`config.mk`:
```
export PLATFORM = ihp-sg13g2
export DESIGN_NAME = wide_adder_sequencer_flat
export DESIGN_NICKNAME = d
export VERILOG_FILES = /design/src/rtl/wide_adder_sequencer_if.sv /design/src/rtl/wide_adder_sequencer.sv /design/src/flat_wrapper.sv
export SDC_FILE = /design/constraint.sdc
export NUM_CORES = 1
export LEC_CHECK = 0
export BUFFER_PORTS_ARGS = -buffer_cell sg13g2_buf_4
export CORE_MARGIN = 25
export CORE_UTILIZATION = 32
export CTS_BUF_LIST = sg13g2_buf_4 sg13g2_buf_8
export DETAILED_ROUTE_END_ITERATION = 7
export GPL_ROUTABILITY_DRIVEN = 0
export PLACE_DENSITY = 0.57
export SETUP_SLACK_MARGIN = 0.1
export SLEW_MARGIN = 20
export SYNTH_ARGS = -nofsm -noshare
export SYNTH_HDL_FRONTEND = slang
export SYNTH_SLANG_ARGS = --single-unit
```
`constraint.sdc`:
```
create_clock -name clk -period 4.1 [get_ports clk]
set_input_delay 0.615 -clock clk [delete_from_list [all_inputs] [get_ports clk]]
set_output_delay 0.615 -clock clk [all_outputs]
set_load 0.02 [all_outputs]
```
`src/rtl/wide_adder_sequencer_if.sv`:
```
// Request/result bus between a requesting master and wide_adder_sequencer.
// The master drives operands and start; the sequencer returns status and the registered result.
interface wide_adder_sequencer_if #(
    parameter int unsigned NIBBLES = 4
);
    logic                   start;
    logic                   sub;
    logic                   cin;
    logic [4*NIBBLES-1:0]   a;
    logic [4*NIBBLES-1:0]   b;
    logic                   busy;
    logic                   done;
    logic [4*NIBBLES-1:0]   sum;
    logic                   cout;
    logic                   overflow;

    modport master (
        output start, sub, cin, a, b,
        input  busy, done, sum, cout, overflow
    );

    modport slave (
        input  start, sub, cin, a, b,
        output busy, done, sum, cout, overflow
    );
endinterface

```
`src/rtl/wide_adder_sequencer.sv`:
```
// Multi-cycle 4*NIBBLES-bit add/subtract built around one shared 4-bit full adder.
// Nibbles are processed LSB first, one per clock, with the carry registered between slices.
module wide_adder_sequencer #(
    parameter int unsigned NIBBLES = 4
) (
    input  logic                  clk,
    input  logic                  rst_n,
    wide_adder_sequencer_if.slave bus
);
    localparam int unsigned W  = 4 * NIBBLES;
    localparam int unsigned IW = (NIBBLES > 1) ? $clog2(NIBBLES) : 1;
    localparam logic [IW-1:0] LAST = IW'(NIBBLES - 1);

    localparam logic [1:0] IDLE = 2'd0;
    localparam logic [1:0] RUN  = 2'd1;
    localparam logic [1:0] FIN  = 2'd2;

    logic [1:0]    state_q, state_d;
    logic [IW-1:0] idx_q, idx_d;
    logic          carry_q, carry_d;
    logic [W-1:0]  a_q, a_d;
    logic [W-1:0]  b_q, b_d;
    logic [W-1:0]  sum_q, sum_d;
    logic          cout_q, cout_d;
    logic          ovf_q, ovf_d;

    // Shared 4-bit ripple-carry adder slice
    logic [3:0] add_a;
    logic [3:0] add_b;
    logic [3:0] add_s;
    logic [4:0] add_rc;
    logic       add_c;

    assign add_a = a_q[4*idx_q +: 4];
    assign add_b = b_q[4*idx_q +: 4];

    always_comb begin
        add_rc    = '0;
        add_s     = '0;
        add_rc[0] = carry_q;
        for (int i = 0; i < 4; i++) begin
            add_s[i]    = add_a[i] ^ add_b[i] ^ add_rc[i];
            add_rc[i+1] = (add_a[i] & add_b[i]) | (add_rc[i] & (add_a[i] ^ add_b[i]));
        end
    end

    assign add_c = add_rc[4];

    always_comb begin
        state_d = state_q;
        idx_d   = idx_q;
        carry_d = carry_q;
        a_d     = a_q;
        b_d     = b_q;
        sum_d   = sum_q;
        cout_d  = cout_q;
        ovf_d   = ovf_q;

        unique case (state_q)
            RUN: begin
                sum_d[4*idx_q +: 4] = add_s;
                carry_d             = add_c;
                if (idx_q == LAST) begin
                    state_d = FIN;
                    idx_d   = '0;
                    cout_d  = add_c;
                    // add_s[3] is the MSB of the sum being written on this edge
                    ovf_d   = (a_q[W-1] == b_q[W-1]) && (add_s[3] != a_q[W-1]);
                end else begin
                    idx_d = idx_q + 1'b1;
                end
            end
            default: begin
                // IDLE and FIN both accept; FIN accepting gives back-to-back operation
                if (bus.start) begin
                    state_d = RUN;
                    idx_d   = '0;
                    a_d     = bus.a;
                    b_d     = bus.sub ? ~bus.b : bus.b;
                    carry_d = bus.sub ? 1'b1 : bus.cin;
                end else begin
                    state_d = IDLE;
                end
            end
        endcase
    end

    always_ff @(posedge clk or negedge rst_n) begin
        if (!rst_n) begin
            state_q <= IDLE;
            idx_q   <= '0;
            carry_q <= 1'b0;
            a_q     <= '0;
            b_q     <= '0;
            sum_q   <= '0;
            cout_q  <= 1'b0;
            ovf_q   <= 1'b0;
        end else begin
            state_q <= state_d;
            idx_q   <= idx_d;
            carry_q <= carry_d;
            a_q     <= a_d;
            b_q     <= b_d;
            sum_q   <= sum_d;
            cout_q  <= cout_d;
            ovf_q   <= ovf_d;
        end
    end

    assign bus.busy     = (state_q == RUN);
    assign bus.done     = (state_q == FIN);
    assign bus.sum      = sum_q;
    assign bus.cout     = cout_q;
    assign bus.overflow = ovf_q;

endmodule

```
`src/flat_wrapper.sv`:
```
// flat-port wrapper written by rule: the top's interface ports become plain ports
module wide_adder_sequencer_flat 
#(
    parameter int unsigned NIBBLES = 4
)
  (clk, rst_n, bus_start, bus_sub, bus_cin, bus_a, bus_b, bus_busy, bus_done, bus_sum, bus_cout, bus_overflow);
  wide_adder_sequencer_if #(.NIBBLES(NIBBLES)) bus_i ();
  input  logic clk;
  input  logic rst_n;
  input wire logic [$bits(bus_i.start)-1:0] bus_start;
  input wire logic [$bits(bus_i.sub)-1:0] bus_sub;
  input wire logic [$bits(bus_i.cin)-1:0] bus_cin;
  input wire logic [$bits(bus_i.a)-1:0] bus_a;
  input wire logic [$bits(bus_i.b)-1:0] bus_b;
  output wire logic [$bits(bus_i.busy)-1:0] bus_busy;
  output wire logic [$bits(bus_i.done)-1:0] bus_done;
  output wire logic [$bits(bus_i.sum)-1:0] bus_sum;
  output wire logic [$bits(bus_i.cout)-1:0] bus_cout;
  output wire logic [$bits(bus_i.overflow)-1:0] bus_overflow;
  assign bus_i.start = bus_start;
  assign bus_i.sub = bus_sub;
  assign bus_i.cin = bus_cin;
  assign bus_i.a = bus_a;
  assign bus_i.b = bus_b;
  assign bus_busy = bus_i.busy;
  assign bus_done = bus_i.done;
  assign bus_sum = bus_i.sum;
  assign bus_cout = bus_i.cout;
  assign bus_overflow = bus_i.overflow;
  wide_adder_sequencer #(.NIBBLES(NIBBLES)) u_core (.clk(clk), .rst_n(rst_n), .bus(bus_i));
endmodule
```
Word-level counts from Yosys, hierarchy flattened

Cells that the tools add are included.
W data, S select, Z words.

Register bits after elaboration: 55
Latch bits: 0
Memory bits (writable): 0
ROM bits: 0
Bits of input ports: 37
Output and inout port bits: 20
Logic and storage cells: 57
Memories kept: 0

Add/sub/neg operators: 2
$mul: 0
Div/mod/pow operators: 0
$lt $le $gt $ge: 0
Equality and inequality tests: 6
Shift operators: 4
Multiplexer cells: 11
Bitwise logic cells: 22
Reductions and logical operators: 4

Operators with widths:

| cell                      | number |
|---|---|
| $neg A4 Y34               | 1 |
| $shift A4 B34 Y16 const A | 1 |
| $shiftx A4 B34 Y16        | 1 |
| $shiftx A16 B5 Y4         | 2 |
| $bwmux W16                | 1 |
| $mux W16                  | 1 |
| $not A16 Y16              | 1 |
| $mux W2                   | 5 |
| $and A1 B1 Y1             | 8 |
| $xor A1 B1 Y1             | 8 |
| $eq A2 B2 Y1 const B      | 2 |
| $mux W1                   | 4 |
| $or A1 B1 Y1              | 4 |
| $reduce_and A2 Y1         | 2 |
| $add A2 B1 Y2 const B     | 1 |
| $eq A2 B1 Y1 const B      | 1 |
| $ne A2 B1 Y1 const B      | 1 |
| $reduce_bool A2 Y1        | 1 |
| $eq A1 B1 Y1              | 1 |
| $logic_and A1 B1 Y1       | 1 |
| $ne A1 B1 Y1              | 1 |
| $not A1 Y1                | 1 |

Logic depth before layout (Yosys ltp)

Gate-level depths: netlist (run 1).

Word-level depth: 11
Mapped depth: 8
Mapped depth without buffers: 6

Least setup slack after synthesis (run 1)

No wires, ideal clock.

Kind: input -> register
From: input bus_sub
To: register u_core.b_q[10]
Setup time: 0.126 ns
Arrival: 1.232 ns
Data required time: 3.974 ns
Path slack: 2.741 ns
Cell stages on the path: 4
Path buffers: 2
Cell sequence: buf_1 > buf_1 > xnor2_1 > o21ai_1

Longest elaborated chain between the ends: 1

Ends and longest elaborated chain:

| element              | RTL line                    | source |
|---|---|---|
| start, declared      | flat_wrapper.sv:11          | `input wire logic [$bits(bus_i.sub)-1:0] bus_sub;` |
| $mux W16             | wide_adder_sequencer.sv:79  | `b_d = bus.sub ? ~bus.b : bus.b;` |
| end signal, assigned | wide_adder_sequencer.sv:94  | `b_q <= '0;` |
| end signal, assigned | wide_adder_sequencer.sv:103 | `b_q <= b_d;` |
| end, declared        | wide_adder_sequencer.sv:22  | `logic [W-1:0] b_q, b_d;` |

No other way between the ends.
A chain may end at the register's enable or synchronous reset.

Final worst setup path (run 1)

From: register u_core.idx_q[0]
To: register u_core.sum_q[3] (netlist: u_core.bus.sum[3])

Longest elaborated chain between the ends: 11
Elaborated cells between the ends (all ways): 23
Classes of those cells: 1 x add/sub; 4 x shift; 1 x mux; 17 x bitwise

Ends and longest elaborated chain:

| element                                     | RTL line                                               | source |
|---|---|---|
| start, declared                             | wide_adder_sequencer.sv:19                             | `logic [IW-1:0] idx_q, idx_d;` |
| start signal, assigned                      | wide_adder_sequencer.sv:100                            | `idx_q <= idx_d;` |
| $shiftx A16 B5 Y4, on equally long branches | wide_adder_sequencer.sv:34, wide_adder_sequencer.sv:35 |  |
| $xor A1 B1 Y1                               | wide_adder_sequencer.sv:42, wide_adder_sequencer.sv:43 |  |
| $and A1 B1 Y1                               | wide_adder_sequencer.sv:43                             | `add_rc[i+1] = (add_a[i] & add_b[i]) \| (add_rc[i] & (add_a[i] ^ add_b[i]));` |
| $or A1 B1 Y1                                | wide_adder_sequencer.sv:43                             |  |
| $and A1 B1 Y1                               | wide_adder_sequencer.sv:43                             |  |
| $or A1 B1 Y1                                | wide_adder_sequencer.sv:43                             |  |
| $and A1 B1 Y1                               | wide_adder_sequencer.sv:43                             |  |
| $or A1 B1 Y1                                | wide_adder_sequencer.sv:43                             |  |
| $xor A1 B1 Y1                               | wide_adder_sequencer.sv:42                             | `add_s[i] = add_a[i] ^ add_b[i] ^ add_rc[i];` |
| $shiftx A4 B34 Y16                          | wide_adder_sequencer.sv:61                             | `sum_d[4*idx_q +: 4] = add_s;` |
| $bwmux W16 *                                | wide_adder_sequencer.sv:61                             |  |
| end signal, assigned                        | wide_adder_sequencer.sv:104                            | `sum_q <= sum_d;` |
| end, declared                               | wide_adder_sequencer.sv:23                             | `logic [W-1:0] sum_q, sum_d;` |

Mark *: on every way between the ends. The rest lies on a longest branch, timed or not.

==> results of run 1 <==
-- power by group --
group          internal, W  switching, W  total [W]
Clock            0.0000817      0.000109   0.000191
Sequential         0.00110      0.000109    0.00121
Combinational     0.000513      0.000456   0.000969
-- flip-flops by register name (all words and copies together), names as in the netlist --
name and cells:
u_core.a_q 16, u_core.b_q 16, u_core.bus.cout 1, u_core.bus.overflow 1, u_core.bus.sum 16, u_core.carry_q 1
u_core.idx_q 2, u_core.state_q 2
-- cells by family after synthesis --
group | after synthesis
simple gates | 51
compound gates | 28
buf+inv | 14
mux | 40
xor+xnor | 24
flops | 55
-- tightest hold or removal path, cell delays in order (launching register included) --
cell and delay, ns:
dfrbpq_1 0.19, nand2_1 0.04, o21ai_1 0.04
-- cell type report --
| class | count | area (µm²) | share of cell area, % |
|---|---|---|---|
| clock buffer | 9 | 131 | 2.28 |
| clock inverter | 1 | 5.44 | 0.0949 |
| inverter | 2 | 10.9 | 0.190 |
| multi-input combinational | 143 | 1940 | 33.8 |
| sequential | 55 | 2690 | 47.0 |
| timing repair buffer | 76 | 958 | 16.7 |
-- stage by stage --
| stage | power (W) | cell area (µm²) |
|---|---|---|
| CTS | 0.00240 | 5740 |
| floorplan | 0.00194 | 4820 |
| finish | 0.00237 | 5740 |
| global placement | 0.00220 | 5600 |
| global route | 0.00252 | 5740 |
| detailed placement | 0.00221 | 5600 |
-- how the worst min path moves through the flow --
stage	cells past startpoint	from	to	slack, ns
2_1_floorplan	2	u_core.b_q[4]	u_core.b_q[4]	0.26
3_3_place_gp	2	u_core.b_q[0]	u_core.b_q[0]	0.28
3_5_place_dp	2	u_core.b_q[0]	u_core.b_q[0]	0.28
4_1_cts	2	u_core.b_q[0]	u_core.b_q[0]	0.29
5_1_grt	2	u_core.b_q[13]	u_core.b_q[13]	0.31
6_report	2	u_core.b_q[13]	u_core.b_q[13]	0.29
-- synth_stat cells (all sizes together) --
cell,n
nor2b,1
buf,12
mux2,32
a21o,2
xnor2,23
nor3,4
or3,2
nand2,21
a221oi,3
o21ai,18
mux4,8
inv,2
a22oi,2
nand4,1
dfrbpq,55
xor2,1
nand2b,3
and3,1
and2,4
a21oi,3
nor2,12
nand3,2
-- cell usage in the layout, fill, tap and decap left out, types with 2 or more instances in the layout --
| master | Yosys | final |
|---|---|---|
| dfrbpq_1 | 55 | 55 |
| xnor2_1 | 23 | 23 |
| a21o_1 | 2 | 2 |
| a21oi_1 | 3 | 3 |
| a221oi_1 | 3 | 3 |
| and2_1 | 3 | 3 |
| nand2b_1 | 2 | 2 |
| mux2_1 | 32 | 32 |
| o21ai_1 | 18 | 18 |
| nand3_1 | 2 | 2 |
| nor3_1 | 4 | 4 |
| buf_4 | 2 | 65 |
| or3_1 | 2 | 2 |
| nor2_1 | 12 | 12 |
| buf_1 | 7 | 20 |
| inv_1 | 2 | 3 |
| nand2_1 | 21 | 21 |
| mux4_1 | 8 | 8 |
| a22oi_1 | 2 | 2 |
-- routing by layer --
metal / global-route usage [%] / share of wire, % / up-vias
Metal5: 0 / 0 / -
Metal4: 0 / 0.43 / 0
Metal3: 7.17 / 50 / 7
Metal2: 9.31 / 49 / 789
Metal1: - / - / 944
==> key figures, run 1 <==
Run status
  – Run status: complete, no violations

Finish
  – Post-layout util: between 30 and 40%
  – NumNets Final: ~320
  – Layout overhead on the synthesized area: 19.0%
  – Fill cell count: 900
  – Final instance count without filler cells: roughly 290
  – Layout cell share with drive strength beyond 1: a little under a quarter
  – Diode insertion count for antenna repair: 0

Die
  – Die outline area: about 0.03 mm²
  – Effective utilization at floorplan: roughly a third
  – I/O pin count: 57
  – Core region area: ~0.015 mm²
  – Tap cells: 0
  – Cell Rows: 32
  – Die outline width: about 170 µm
  – Die height: roughly 170 µm

Yosys
  – Number of synthesized register bits: 55
  – Share of synthesized cell area in and, or, nand and nor gates: under 10%
  – Share of the synthesized area in compound gates (AO/OA/AOI/OAI): between 5 and 6%
  – Leading post-synthesis cells by cell area: dfrbpq_1 (56%), mux2_1 (12%), xnor2_1 (6.9%)
  – Number of distinct library cell variants in the gate-level netlist after synthesis: 27
  – Cell taking the most area after synthesis: dfrbpq_1
  – Xor and xnor fraction of the mapped netlist area: under 10%
  – Combined area of all synthesized cells: 0.00482 mm²
  – Register area share after synthesis: a little under three fifths
  – Post-synth top area share: 55.9%
  – Share of synthesized area spent on multiplexers: a little under a fifth
  – Dominant combinational cell family by area after synthesis: multiplexers
  – Syn_nets: around 250
  – Number of cells produced by synthesis: ~210
  – Yosys Warn Count: 1
  – Avg Synthesized Cell Area: about 23 µm²

Worst setup path
  – Most used cell, CP: nor2_1
  – Critical path start-end classification: reg -> reg
  – Critical Path Start: u_core.idx_q[0]
  – Worst reg2reg path startpoint: u_core.idx_q[0]
  – Setup slack, reg-to-reg: around 2.3 ns
  – Crit path launch type: register
  – Total number of cells along the worst setup path: 7
  – CP max stage delay: around 0.36 ns
  – Kind of end point of the critical path: register
  – Depth of the worst register-to-register path: 7
  – Slowest stage cell, crit path: mux4_1
  – Data arrival time of the critical path: 1.89 ns
  – Critical path endpoint: u_core.bus.sum[3]
  – Max FO, Critical Path: 8
  – Crit path required time: ~4.2 ns
  – CP delay by family, top: multiplexers
  – CP cell instances: buf_1 -> mux4_1 -> nor2_1 -> nor2_1 -> a221oi_1 -> and2_2 -> mux2_1
  – Reg2Reg Capture Point: u_core.bus.sum[3]
  – CP Buf/Inv Count: 1

STA
  – Peak Freq: 563 MHz
  – Worst Max-Slew Pin Slew: between 0.4 and 0.5 ns
  – Final critical-path setup slack: between 2 and 2.5 ns
  – RSZ-0062 raised after global routing: false
  – Max-slew headroom at the worst pin: ~80%
  – Crit share post-route: between 40% and 50%
  – Clock period minus worst slack: 1.78 ns
  – Final hold slack: ~0.29 ns
  – Pins over their fanout limit: 0
  – Number of failing hold endpoints at the final stage: 0
  – Final TNS setup: 0 ns
  – Setup-failing EPs final: 0
  – Worst Skew: approximately 0.0052 ns
  – Number of slew-limit violations in the final report: 0

Clock network
  – Maximum level of the CTS H-tree: 3
  – Clock transition at the registers of the reported paths: about 0.050 ns
  – Post CTS Setup Buffer Count: 0
  – CTS tree: done
  – Clock tree root driver cell: buf_4
  – Number of hold-repair buffers added at the cts stage: 0
  – Max Root-Sink Buffers: 2
  – Clock tree sinks: 55
  – Gates resized, CTS repair: 0
  – CTS buffer count: 9
  – Worst-skew pair later-pin latency: around 0.24 ns

Route
  – Routed Wire Length: between 8000 and 9000 µm
  – Starting DRC count in detailed routing: 46
  – Wire length on Metal2: between 4000 and 5000 µm
  – Vias after detailed routing: approximately 1,700
  – DRT Pass-1 Iters: 4
  – Post-DR vias/cell: between 6 and 7
  – Metal3 routed WL: roughly 4300 µm
  – Number of nets with antenna violations after routing: 0
  – Number of remaining DRC errors: 0
  – Routed wl Metal4: roughly 37 µm
  – Wire length per cell: between 30 and 40 µm

Power
  – Power density over cell area: slightly above 400 mW/mm²
  – Leakage power figure: between 600 and 700 nW
  – Peak supply drop: 0.00583 V

Global routing
  – Initial antenna violation count: 0
  – Total gr overflow: 0
  – Maximum number of pins on one net before global-route repair: 9
  – First-pass GRT wire length: 13,100 µm
  – Global Route Usage Sum: 4.06%
  – Number of global-route vias before repair: a little under 2,000

Place
  – DP HPWL: ~7100 µm
  – Buffers on Ports: 56
  – Post-Place Worst Slack: 2.31 ns
  – Placed instance count: about 280

Hold path
  – Hold/Removal Path Class: reg -> reg

Flow run
  – Max cap viols: 0
Note: power is estimated with default switching activity, not from simulation.
==> run 2, diff against run 1 <==
==> constraint.sdc (replaced) <==
create_clock -name clk -period 1.7 [get_ports clk]
set_input_delay 0.255 -clock clk [delete_from_list [all_inputs] [get_ports clk]]
set_output_delay 0.255 -clock clk [all_outputs]
set_load 0.02 [all_outputs]
==> key figures, run 2 (synthesis gave the netlist of run 1 again) <==
Die
  – Cell Rows: 32 (unchanged)
  – I/O pin count: 57 (unchanged)
  – Effective utilization at floorplan: 32.7% (unchanged)
  – Tap cells: 0 (unchanged)
  – Die outline width: 173 µm (unchanged)
  – Core region area: 0.0147 mm² (unchanged)
  – Die outline area: 0.0298 mm² (unchanged)
  – Die height: 173 µm (unchanged)

Clock network
  – Clock transition at the registers of the reported paths: 0.05 ns (about the same)
  – Maximum level of the CTS H-tree: 3 (unchanged)
  – Number of hold-repair buffers added at the cts stage: 0 (unchanged)
  – Worst-skew pair later-pin latency: 0.24 ns (about the same)
  – Clock tree root driver cell: buf_4
  – Max Root-Sink Buffers: 2 (unchanged)
  – CTS buffer count: 9 (unchanged)
  – Clock tree sinks: 55 (unchanged)
  – CTS tree: done

Place
  – DP HPWL: 7120 µm (+0.64%)
  – Placed instance count: 281 (+1.8%)
  – Buffers on Ports: 56 (unchanged)

Finish
  – Fill cell count: 910 (+1.1%)
  – Layout overhead on the synthesized area: 20.5%
  – Final instance count without filler cells: 292 (+2.1%)
  – Leading cell type in the layout, fill and taps excluded: buf_4
  – NumNets Final: 330 (+1.9%)
  – Diode insertion count for antenna repair: 0 (unchanged)
  – Layout cell share with drive strength beyond 1: 25.0% (+1.6 points)
  – Commonest non-fill, non-tap cells in the layout: buf_4 (65), dfrbpq_1 (54), mux2_1 (32), xnor2_1 (23), buf_1 (23)

Worst setup path
  – Critical path start-end classification: reg -> reg
  – Crit path required time: 1.82 ns (-2.40 ns)
  – Crit path launch type: register
  – Max FO, Critical Path: 7 (-1)
  – Data arrival time of the critical path: 1.59 ns (-0.30 ns)
  – Kind of end point of the critical path: register

Power
  – Clock Power Share: 8.0% (about the same)
  – Proportion of power drawn by flip-flops and latches: 50.5% (-0.6 points)
  – Net switching fraction of the power: 28.6% (+0.17 points)
  – Tot Pwr: 0.00579 W (+140%)
  – Leakage power figure: 595 nW (-1.1%)
  – Combinational fraction of design power: 41.5% (+0.6 points)
  – Switching power of the nets: 0.00166 W (+150%)
  – Internal power contribution: 0.00413 W (+140%)
  – Power density over cell area: 996 mW/mm² (+140%)
  – Peak supply drop: 0.0104 V (+78%)

Global routing
  – First-pass GRT wire length: 13,500 µm (+2.7%)
  – Maximum number of pins on one net before global-route repair: 9 (unchanged)
  – Initial antenna violation count: 0 (unchanged)
  – Global Route Usage Sum: 4.19% (+0.12 points)
  – Total gr overflow: 0 (unchanged)
  – Number of global-route vias before repair: 1,996 (+0.76%)

STA
  – Pins over their fanout limit: 0 (unchanged)
  – Number of failing hold endpoints at the final stage: 0 (unchanged)
  – Clock period minus worst slack: 1.47 ns (-0.304 ns)
  – RSZ-0062 raised after global routing: false
  – Max-slew headroom at the worst pin: 82.6% (+2.1 points)
  – Worst Skew: 0.00736 ns (+0.00213 ns)
  – Crit share post-route: 86.6% (+43 points)
  – Number of slew-limit violations in the final report: 0 (unchanged)
  – Setup-failing EPs final: 0 (unchanged)
  – Peak Freq: 680 MHz (+21%)
  – Worst Max-Slew Pin Slew: 0.437 ns (-0.0519 ns)
  – Final TNS setup: 0 ns (unchanged)

Route
  – Routed Wire Length: 8660 µm (+0.56%)
  – Starting DRC count in detailed routing: 52 (+13%)
  – Number of remaining DRC errors: 0 (unchanged)
  – DRT Pass-1 Iters: 4 (unchanged)
  – Number of nets with antenna violations after routing: 0 (unchanged)
  – Wire length per cell: 29.7 µm (-1.5%)
  – Vias after detailed routing: 1,746 (+0.34%)
  – Post-DR vias/cell: 5.98 (-1.7%)

Hold path
  – Hold/Removal Path Class: in -> reg

Run status
  – Run status: complete, no violations

Flow run
  – Max cap viols: 0 (unchanged)
## run 2: cell types whose count changed in the layout (fill, tap and decap cells not counted)
cell,before,now
a21oi_2,0,1
buf_2,0,2
buf_8,0,1
nor2_1,12,11
dfrbpq_1,55,54
buf_1,20,23
a21oi_1,3,2
nor2_2,0,1
dfrbpq_2,0,1
## run 2: per-layer routing
layer	up-vias	global-route usage [%]	wire length [µm]	share of wire, %
Metal1	959	-	-	-
Metal2	774	9.76	4320	50
Metal3	13	7.14	4240	49
Metal4	0	0.138	106	1.2
Metal5	-	0	0	0
## run 2: worst paths after layout
| path | slack (ns) | startpoint | depth (start not counted) | endpoint |
|---|---|---|---|---|
| min in group asynchronous | 0.22 | rst_n | 1 | u_core.bus.overflow |
| max | 0.23 | u_core.idx_q[0] | 7 | u_core.bus.sum[7] |
| min reg2reg | 0.29 | u_core.b_q[14] | 2 | u_core.b_q[14] |
| max reg2reg | 0.23 | u_core.idx_q[0] | 7 | u_core.bus.sum[7] |
| min | 0.20 | bus_a[15] | 2 | u_core.a_q[15] |
| max in group asynchronous | 1.03 | rst_n | 3 | u_core.b_q[7] |
## run 2: layout make-up
cell class	count	area (µm²)	share of cell area [%]
inverter	2	10.9	0.187
clock inverter	1	5.44	0.0937
clock buffer	9	131	2.25
multi-input combinational	143	1950	33.5
timing repair buffer	82	1020	17.6
sequential	55	2700	46.4
## run 2: worst max-delay path, cell delays in order (launching register included)
cell      delay, ns
dfrbpq_2       0.25
buf_8          0.12
mux4_1         0.29
xnor2_1        0.15
nor2_1         0.07
a221oi_1       0.20
and2_2         0.18
mux2_1         0.10
## run 2: timing repair
item,4_1_cts,5_1_grt
endpoints found under the setup margin,0,9
resized for setup,0,3
setup buffers,0,1
## run 2: power groups by stage
stage | clock network, W | logic, W | registers [W]
floorplan | 0 | 0.00172 | 0.00296
global placement | 0 | 0.00237 | 0.00297
detailed placement | 0 | 0.00240 | 0.00296
CTS | 0.000471 | 0.00241 | 0.00294
global route | 0.000516 | 0.00267 | 0.00300
finish | 0.000461 | 0.00240 | 0.00292
## run 2: through the flow
step | setup WS (ns) | hold slack (ns) | cell area, µm² | utilization [%]
6_report | 0.228 | 0.203 | 5810 | 39.4
5_1_grt | 0.102 | 0.174 | 5810 | 39.4
4_1_cts | 0.122 | 0.191 | 5790 | 39.3
3_5_place_dp | 0.143 | 0.275 | 5660 | 38.4
3_3_place_gp | 0.193 | 0.272 | 5660 | 38.4
2_1_floorplan | 0.351 | 0.262 | 4820 | -
